File: src/rtl/fetch_pkg.sv
// fetch_pkg: shared types and default widths for the instruction fetch unit.
//   FETCH_ADDR_W / FETCH_DATA_W : default address and instruction widths
//   fetch_state_e               : fetch FSM states
//   fetch_entry_t               : prefetch FIFO entry {pc, instr}
package fetch_pkg;

    localparam int FETCH_ADDR_W = 16;
    localparam int FETCH_DATA_W = 16;

    typedef enum logic [1:0] {IDLE, FETCH, FLUSH} fetch_state_e;

    typedef struct packed {
        logic [FETCH_ADDR_W-1:0] pc;
        logic [FETCH_DATA_W-1:0] instr;
    } fetch_entry_t;

endpackage

File: src/rtl/fetch_fifo.sv
// fetch_fifo: synchronous FIFO with flush, used as the instruction prefetch buffer.
//   clk, rst_n : clock, asynchronous active-low reset
//   flush      : empties the FIFO (wins over push/pop)
//   push, din  : write an entry
//   pop        : drop the head entry
//   head       : head entry, zero while empty
//   count      : current occupancy
module fetch_fifo #(
    parameter int DEPTH = 2,
    parameter int W     = 32
) (
    input  logic                       clk,
    input  logic                       rst_n,
    input  logic                       flush,
    input  logic                       push,
    input  logic                       pop,
    input  logic [W-1:0]               din,
    output logic [W-1:0]               head,
    output logic [$clog2(DEPTH+1)-1:0] count
);

    localparam int AW = $clog2(DEPTH);
    localparam int CW = $clog2(DEPTH+1);

    logic [W-1:0]  mem [DEPTH];
    logic [AW-1:0] rptr, wptr;
    logic          do_pop;

    assign do_pop = pop && count != '0;
    assign head   = count != '0 ? mem[rptr] : '0;

    always_ff @(posedge clk)
        if (push && !flush) mem[wptr] <= din;

    always_ff @(posedge clk or negedge rst_n) begin
        if (!rst_n) begin
            rptr  <= '0;
            wptr  <= '0;
            count <= '0;
        end else if (flush) begin
            rptr  <= '0;
            wptr  <= '0;
            count <= '0;
        end else begin
            if (push) wptr <= wptr + AW'(1);
            if (do_pop) rptr <= rptr + AW'(1);
            count <= count + CW'(push) - CW'(do_pop);
        end
    end

endmodule

File: src/rtl/instr_fetch_unit.sv
// instr_fetch_unit: instruction-memory read initiator with PC, prefetch FIFO and jump redirect.
//   clk, rst_n            : clock, asynchronous active-low reset
//   enable                : fetching permitted while high
//   ADDBUS, RD            : registered read address / strobe to instruction RAM
//   DATAOUT               : RAM read data, valid the cycle after RAM samples RD
//   jump_en, jump_addr    : one-cycle redirect request and target
//   instr_out, instr_pc   : FIFO head instruction and its address
//   instr_valid/ready     : handshake with the decode stage
module instr_fetch_unit
    import fetch_pkg::*;
#(
    parameter int                 ADDR_W     = FETCH_ADDR_W,
    parameter int                 DATA_W     = FETCH_DATA_W,
    parameter int                 DEPTH      = 2,
    parameter int                 PC_STEP    = 1,
    parameter logic [ADDR_W-1:0]  START_ADDR = '0
) (
    input  logic              clk,
    input  logic              rst_n,
    input  logic              enable,
    output logic [ADDR_W-1:0] ADDBUS,
    output logic              RD,
    input  logic [DATA_W-1:0] DATAOUT,
    input  logic              jump_en,
    input  logic [ADDR_W-1:0] jump_addr,
    output logic [DATA_W-1:0] instr_out,
    output logic [ADDR_W-1:0] instr_pc,
    output logic              instr_valid,
    input  logic              instr_ready
);

    localparam int CW = $clog2(DEPTH+1);

    fetch_state_e              state;
    logic [ADDR_W-1:0]         pc, req_addr;
    logic                      inflight, squash, pop, push, issue;
    logic [CW-1:0]             count;
    logic [ADDR_W+DATA_W-1:0]  head;

    assign pop  = instr_valid && instr_ready && !jump_en;
    assign push = inflight && !squash && !jump_en;
    // Credit counts every read not yet landed in the FIFO: one just strobed (RD)
    // and one whose data is on DATAOUT now (inflight).
    assign issue = state == FETCH && !jump_en &&
                   (int'(count) + int'(inflight) + int'(RD) - int'(pop)) < DEPTH;

    assign instr_valid = count != '0;
    assign instr_pc    = head[ADDR_W+DATA_W-1:DATA_W];
    assign instr_out   = head[DATA_W-1:0];

    always_ff @(posedge clk or negedge rst_n) begin
        if (!rst_n) begin
            state    <= IDLE;
            pc       <= START_ADDR;
            ADDBUS   <= START_ADDR;
            RD       <= 1'b0;
            inflight <= 1'b0;
            squash   <= 1'b0;
            req_addr <= '0;
        end else begin
            RD       <= issue;
            inflight <= RD;
            req_addr <= ADDBUS;
            if (issue) begin
                ADDBUS <= pc;
                pc     <= pc + ADDR_W'(PC_STEP);
            end
            if (jump_en) begin
                pc    <= jump_addr;
                state <= FLUSH;
                // A response landing on this edge is dropped by the flush itself;
                // only a read strobed right now still has data coming next cycle.
                squash <= RD;
            end else begin
                state <= enable ? FETCH : IDLE;
                if (inflight) squash <= 1'b0;
            end
        end
    end

    fetch_fifo #(
        .DEPTH(DEPTH),
        .W    (ADDR_W + DATA_W)
    ) u_fifo (
        .clk  (clk),
        .rst_n(rst_n),
        .flush(jump_en),
        .push (push),
        .pop  (pop),
        .din  ({req_addr, DATAOUT}),
        .head (head),
        .count(count)
    );

endmodule
File: config.mk
export PLATFORM = ihp-sg13g2
export DESIGN_NAME = instr_fetch_unit
export DESIGN_NICKNAME = d
export VERILOG_FILES = /design/src/rtl/fetch_pkg.sv /design/src/rtl/fetch_fifo.sv /design/src/rtl/instr_fetch_unit.sv
export SDC_FILE = /design/constraint.sdc
export NUM_CORES = 1
export LEC_CHECK = 0
export ABC_AREA = 1
export BUFFER_PORTS_ARGS = -buffer_cell sg13g2_buf_2
export CORE_ASPECT_RATIO = 2
export CORE_MARGIN = 30
export CORE_UTILIZATION = 35
export DETAILED_ROUTE_END_ITERATION = 8
export PLACE_DENSITY = 0.59
export SLEW_MARGIN = 40
export SYNTH_ARGS = -nofsm -noshare
export SYNTH_HDL_FRONTEND = slang
export SYNTH_SLANG_ARGS = --single-unit
File: constraint.sdc
create_clock -name clk -period 1.55 [get_ports clk]
set_input_delay 0.0775 -clock clk [delete_from_list [all_inputs] [get_ports clk]]
set_output_delay 0.0775 -clock clk [all_outputs]
set_load 0.005 [all_outputs]
==> metrics.csv, run 1 <==
stage,metric,value,unit
die,start_util,0.357,
min_path,hold_path_class,register to register,
timing,drv_fanout,1,
worst_setup_path,cp-end-kind,register,
cells_and_area,final_common_cell,dfrbpq_1,
worst_setup_path,crit_buf_inv,4,
timing,worstMarginPinSlew,0.232,ns
worst_setup_path,cp_slowest_cell,dfrbpq_1,
yosys,synth_top_area_cell,dfrbpq_1,
timing,relSlewSlack,0.907,
routing,drt_first_pass_iters,4,
die,die_area,52100,sq um
routing,vias,4503,
worst_setup_path,critPathLaunchType,register,
yosys,yosysSeqAreaShare,0.617,
clock_tree,clk_path_buf_depth,3,
worst_setup_path,worstPathArrival,1.68,ns
worst_setup_path,cp.depth,13,
job,drv_cap,0,
yosys,syn_area,9610,sq um
worst_setup_path,crit_type,register to register,
yosys,synth_cell_types,25,
outcome,status,finished with violations,
clock_tree,tritoncts,built,
routing,viasPerCell,5.21,
worst_setup_path,path_delay_family,simple AND/OR/NAND/NOR gates,
routing,drc_errors,0,
die,core_area,26900,sq um
global_routing,antenna_found_initial,0,
worst_setup_path,worst-path-max-fanout,8,
global_routing,grt_max_degree,17,
routing,drt-total-wl,19200,um
global_routing,grt_pass1_vias,4587,
yosys,yosysWarnings,1,
timing,setup_violations,0,
timing,clock_skew,0.00587,ns
die,taps,0,
yosys,postSynthCellCount,577,
yosys,synth_top_area_frac,0.617,
cells_and_area,drive_gt1_frac,0.190,
timing,post-route-period-util,0.933,
clock_tree,clk_latency,0.36,ns
clock_tree,h-tree-depth,5,
timing,hold_viol_final,0,
yosys,synth_area_per_cell,16.7,sq um
cells_and_area,final_area,13400,sq um
cells_and_area,final_cell_mix,"121 x dfrbpq_1, 118 x o21ai_1, 111 x nand2_1, 101 x buf_2, 96 x inv_1",
routing,drt_iter0_drc,159,
timing,rsz0062_at_grt,false,
min_path,holdPathStages,0,
clock_tree,clkSlewWorstSetupHoldPaths,0.02,ns
worst_setup_path,reg2regPathDepth,13,
worst_setup_path,cp_cell_sequence,inv_2 -> nand2_2 -> nand2_2 -> nor2_2 -> xnor2_1 -> nand2_1 -> nand3_1 -> nand3_1 -> buf_4 -> buf_2 -> buf_1 -> xnor2_1 -> a21oi_1,
die,die_y,294,um
cells_and_area,syn2layout_area_growth,39.1,%
routing,wl_per_cell,22.2,um
routing,drtAntennaViolNets,0,
cells_and_area,nets,896,
timing,period_minus_slack,1.45,ns
power_and_ir_drop,report.power.total,0.00986,W
global_routing,gr-total-overflow,0,
die,die_w,177,um
die,num_rows,61,
clock_tree,numCtsBuffers,49,
power_and_ir_drop,power_density,738,nW/um^2
timing,totalNegativeSetupSlack,0,ns
clock_tree,cts_root_buffer,buf_8,
die,io-pin-count,87,
placed_design,dpl_cell_area,11100,sq um
clock_tree,cts_sinks,121,
placed_design,dp_hpwl,14500,um
cells_and_area,antenna_cells,0,
power_and_ir_drop,p_leak,932,nW
timing,slew_viol_final,0,
yosys,yosys-top-cells-area,"dfrbpq_1 62%, o21ai_1 11%, nand2_1 8.6%",
placed_design,gp_congestion,0.520,
global_routing,track_usage,0.0505,
outcome,violations,fanout limit,
placed_design,portBuffers,86,
yosys,ys_ff_latch,121,
global_routing,grt_pass1_wl,29900,um
power_and_ir_drop,ir_drop,28200,uV
worst_setup_path,cpPeakStageDelay,0.19,ns
timing,fmax,0.692,GHz
worst_setup_path,worst_ep_required_time,1.78,ns
synthesized netlist by cell type, drive strengths merged:
master / instances
tiehi: 1
a21oi: 34
nor3: 6
nor4: 1
buf: 33
inv: 90
nor2: 9
nand2: 115
a22oi: 8
xnor2: 8
o21ai: 118
nand3b: 2
nand4: 2
a21o: 2
mux2: 3
nand2b: 1
nand3: 22
dfrbpq: 121
nor2b: 1
where the power goes:
part           switching (W)  internal [W]
Clock                0.00118       0.00306
Sequential          0.000150       0.00482
Combinational       0.000347      0.000300
flip-flops by register name (all words and copies together), names as in the netlist:
signal,cells
u_fifo.wptr,1
ADDBUS,16
u_fifo.count,2
req_addr,16
pc,16
u_fifo.mem,64
inflight,1
u_fifo.rptr,1
squash,1
state,2
RD,1
per-layer routing:
metal | vias up | track usage | wire [um]
Metal1 | 2476 | - | -
Metal2 | 1957 | 0.132 | 10800
Metal3 | 70 | 0.0762 | 8090
Metal4 | 0 | 0 | 333
Metal5 | - | 0 | 0
kinds of logic (layout without fill, tap and decap cells):
kind of cell | Yosys count | after routing | share of synthesized area
compound gates | 162 | 162 | 0.155
buf+inv | 123 | 347 | 0.0778
flops | 121 | 121 | 0.617
xor+xnor | 8 | 8 | 0.0121
simple gates | 159 | 159 | 0.131
mux | 3 | 3 | 0.00585
other cells | 1 | 64 | 0.000755
worst paths after layout:
check / from / endpoint / slack (ns)
max: u_fifo.count[1]$_DFF_PN0_ / pc[0]$_DFFE_PN0P_ / 0.10
min: ADDBUS[1]$_DFFE_PN0P_ / req_addr[1]$_DFF_PN0_ / 0.22
max reg2reg: u_fifo.count[1]$_DFF_PN0_ / pc[0]$_DFFE_PN0P_ / 0.10
min reg2reg: ADDBUS[1]$_DFFE_PN0P_ / req_addr[1]$_DFF_PN0_ / 0.22
max in group asynchronous: rst_n / state[1]$_DFF_PN0_ / 0.68
min in group asynchronous: rst_n / req_addr[12]$_DFF_PN0_ / 0.32
repair_timing:
item | 4_1_cts | 5_1_grt
pin swaps | 1 | 3
endpoints found under the hold margin | 55 | 0
endpoints found under the setup margin | 9 | 30
resized for setup | 3 | 8
hold buffers | 37 | 0
gates cloned | 0 | 0
setup buffers | 3 | 5
per-stage QoR:
step                instances   util  setup slack [ns]  hold slack [ns]
floorplan                 640      -             0.110            0.110
global placement          763  0.414             0.115            0.220
detailed placement        763  0.414           -0.0456            0.219
CTS                       859  0.495            0.0168            0.217
global route              864  0.497           0.00374            0.217
finish                    864  0.497             0.104            0.218
area by class of cell:
| class | count | area (sq um) |
|---|---|---|
| clock buffer | 49 | 1500 |
| tie | 64 | 464 |
| timing repair buffer | 201 | 2000 |
| inverter | 90 | 492 |
| fill | 1568 | 13500 |
| clock inverter | 7 | 38.1 |
| multi-input combinational | 332 | 2940 |
| sequential | 121 | 5930 |
No activity file was read; power rests on OpenSTA's default activity.
==> run 2: changes to the inputs <==
- RECOVER_POWER: not set -> 50
==> run 2 against run 1 <==
  * Clock skew is essentially flat
  * Sequential power is essentially flat
  * Critical endpoint unchanged
  * Worst hold slack lost 0.00072 ns
  * Count of clock-buffer cells in the layout is the same
  * The run still ends with fanout limit unresolved
==> metrics.csv, run 2 (same netlist as run 1, synthesis figures left out) <==
stage,metric,value,unit,change
outcome,status,finished with violations,,
outcome,violations,fanout limit,,
cells_and_area,nets,896,,unchanged
cells_and_area,final_core_util,0.495,,-0.00175
min_path,hp-start,ADDBUS[1]$_DFFE_PN0P_,,
timing,post-route-period-util,0.950,,+0.0170
power_and_ir_drop,report.power.total,0.00984,W,-0.21%
timing,period_minus_slack,1.47,ns,+0.0263 ns
global_routing,grt_max_degree,17,,unchanged
global_routing,grt_pass1_vias,4587,,unchanged
cells_and_area,largest_reg_flops,64,,unchanged
die,start_util,0.357,,unchanged
min_path,hold_path_end,req_addr[1]$_DFF_PN0_,,
clock_tree,h-tree-depth,5,,unchanged
die,taps,0,,unchanged
timing,slew_viol_final,0,,unchanged
die,die_y,294,um,unchanged
routing,drt_iter0_drc,144,,-9.4%
die,die_w,177,um,unchanged
timing,rsz0062_at_grt,false,,
timing,clock_skew,0.00577,ns,-0.0000942 ns
routing,drc_errors,0,,unchanged
die,die_area,52100,sq um,unchanged
timing,layout_setup_ws,0.0777,ns,-0.0263 ns
global_routing,grt_pass1_wl,29900,um,unchanged
global_routing,antenna_found_initial,0,,unchanged
cells_and_area,antenna_cells,0,,unchanged
cells_and_area,final_common_cell,dfrbpq_1,,
timing,relSlewSlack,0.907,,about the same
worst_setup_path,critPathLaunchType,register,,
routing,viasPerCell,5.24,,+0.58%
worst_setup_path,worstPathArrival,1.71,ns,+0.03 ns
cells_and_area,top_register,u_fifo.mem,,
clock_tree,tritoncts,built,,
placed_design,gp_congestion,0.520,,unchanged
routing,drt_first_pass_iters,4,,unchanged
timing,worstMarginPinSlew,0.234,ns,+0.00158 ns
min_path,hold_path_class,register to register,,
routing,vias,4529,,+0.58%
power_and_ir_drop,power_density,739,nW/um^2,+0.14%
worst_setup_path,worst-path-max-fanout,8,,unchanged
timing,hold_viol_final,0,,unchanged
timing,fmax,0.679,GHz,-1.8%
worst_setup_path,crit_type,register to register,,
cells_and_area,syn2layout_area_growth,38.6,%,
global_routing,gr-total-overflow,0,,unchanged
worst_setup_path,worst_ep_required_time,1.78,ns,about the same
placed_design,post-place-ws,-0.0456,ns,unchanged
placed_design,dp_hpwl,14500,um,unchanged
power_and_ir_drop,p_leak,931,nW,about the same
clock_tree,clk_latency,0.36,ns,about the same
cells_and_area,final_cell_mix,"121 x dfrbpq_1, 118 x o21ai_1, 111 x nand2_1, 96 x inv_1, 83 x buf_1",,
worst_setup_path,reg2reg_to,pc[0]$_DFFE_PN0P_,,
worst_setup_path,reg2regPathDepth,13,,unchanged
clock_tree,clk_path_buf_depth,3,,unchanged
timing,setup_violations,0,,unchanged
worst_setup_path,r2r_start,u_fifo.count[1]$_DFF_PN0_,,
clock_tree,numCtsBuffers,49,,unchanged
job,drv_cap,0,,unchanged
cells_and_area,final_area,13300,sq um,-0.35%
timing,hold-worst-slack,0.217,ns,-0.000719 ns
worst_setup_path,reg2reg_setup_slack,0.08,ns,-0.03 ns
worst_setup_path,cp-end-kind,register,,
die,core_area,26900,sq um,unchanged
routing,drt-total-wl,19200,um,-0.20%
die,io-pin-count,87,,unchanged
min_path,holdPathStages,0,,unchanged
clock_tree,cts_root_buffer,buf_8,,
clock_tree,cts_sinks,121,,unchanged
cells_and_area,drive_gt1_frac,0.163,,-0.0266
power_and_ir_drop,ir_drop,28000,uV,-0.67%
die,num_rows,61,,unchanged
placed_design,dpl_cell_area,11100,sq um,unchanged
clock_tree,clkSlewWorstSetupHoldPaths,0.02,ns,about the same
placed_design,portBuffers,86,,unchanged
routing,wl_per_cell,22.2,um,-0.20%
routing,drtAntennaViolNets,0,,unchanged
global_routing,track_usage,0.0505,,unchanged
timing,drv_fanout,1,,unchanged
==> run 2: cell count changes in the layout (fill, tap and decap cells not counted) <==
cell	previous run	this run
buf_4	3	2
buf_2	101	79
buf_1	60	83
==> run 2: cell type report <==
cell class / instances / area [sq um]
multi-input combinational: 332 / 2940
tie: 64 / 464
inverter: 90 / 492
clock inverter: 7 / 38.1
timing repair buffer: 201 / 1950
clock buffer: 49 / 1500
sequential: 121 / 5930
fill: 1582 / 13600
==> run 2: what timing repair did <==
action / in CTS / in global routing
pin swaps: 1 / 3
endpoints found under the hold margin: 55 / 0
setup buffers: 3 / 5
endpoints found under the setup margin: 9 / 30
hold buffers: 37 / 0
gates cloned: 0 / 0
gates resized for setup: 3 / 8
==> run 2: stage by stage <==
stage                     TNS [ns]  std cells
final                            0        864
after global routing             0        864
after CTS                        0        859
after detailed placement   -0.0703        763
after global placement           0        763
after floorplan                  0        640
==> run 2: worst max-delay path, stage by stage, from the launching register on <==
cell and delay, ns:
dfrbpq_1 0.19, inv_2 0.06, nand2_2 0.06, nand2_2 0.07, nor2_2 0.10, xnor2_1 0.13, nand2_1 0.09, nand3_1 0.05
nand3_1 0.10, buf_4 0.12, buf_2 0.11, buf_1 0.10, xnor2_1 0.10, a21oi_1 0.07
==> run 2: worst max path at each step <==
| stage | cells after the start | slack [ns] | start | to |
|---|---|---|---|---|
| final | 13 | 0.08 | u_fifo.count[1]$_DFF_PN0_ | pc[0]$_DFFE_PN0P_ |
| after global routing | 13 | 0.004 | u_fifo.count[1]$_DFF_PN0_ | pc[0]$_DFFE_PN0P_ |
| after CTS | 8 | 0.02 | u_fifo.count[1]$_DFF_PN0_ | instr_pc[0] |
| after detailed placement | 13 | -0.05 | u_fifo.count[1]$_DFF_PN0_ | pc[0]$_DFFE_PN0P_ |
| after global placement | 13 | 0.11 | u_fifo.count[1]$_DFF_PN0_ | pc[0]$_DFFE_PN0P_ |
| after floorplan | 10 | 0.11 | pc[1]$_DFFE_PN0P_ | pc[15]$_DFFE_PN0P_ |
==> run 2: where the power goes <==
part	internal [W]	switching [W]
combinational	0.000281	0.000347
sequential	0.00482	0.000149
clock	0.00306	0.00117
total	0.00817	0.00167
==> run 2: routing by layer <==
| layer | track usage | vias up | routed length (um) |
|---|---|---|---|
| Metal1 | - | 2477 | - |
| Metal2 | 0.132 | 1985 | 10700 |
| Metal3 | 0.0762 | 67 | 8120 |
| Metal4 | 0 | 0 | 320 |
| Metal5 | 0 | - | 0 |
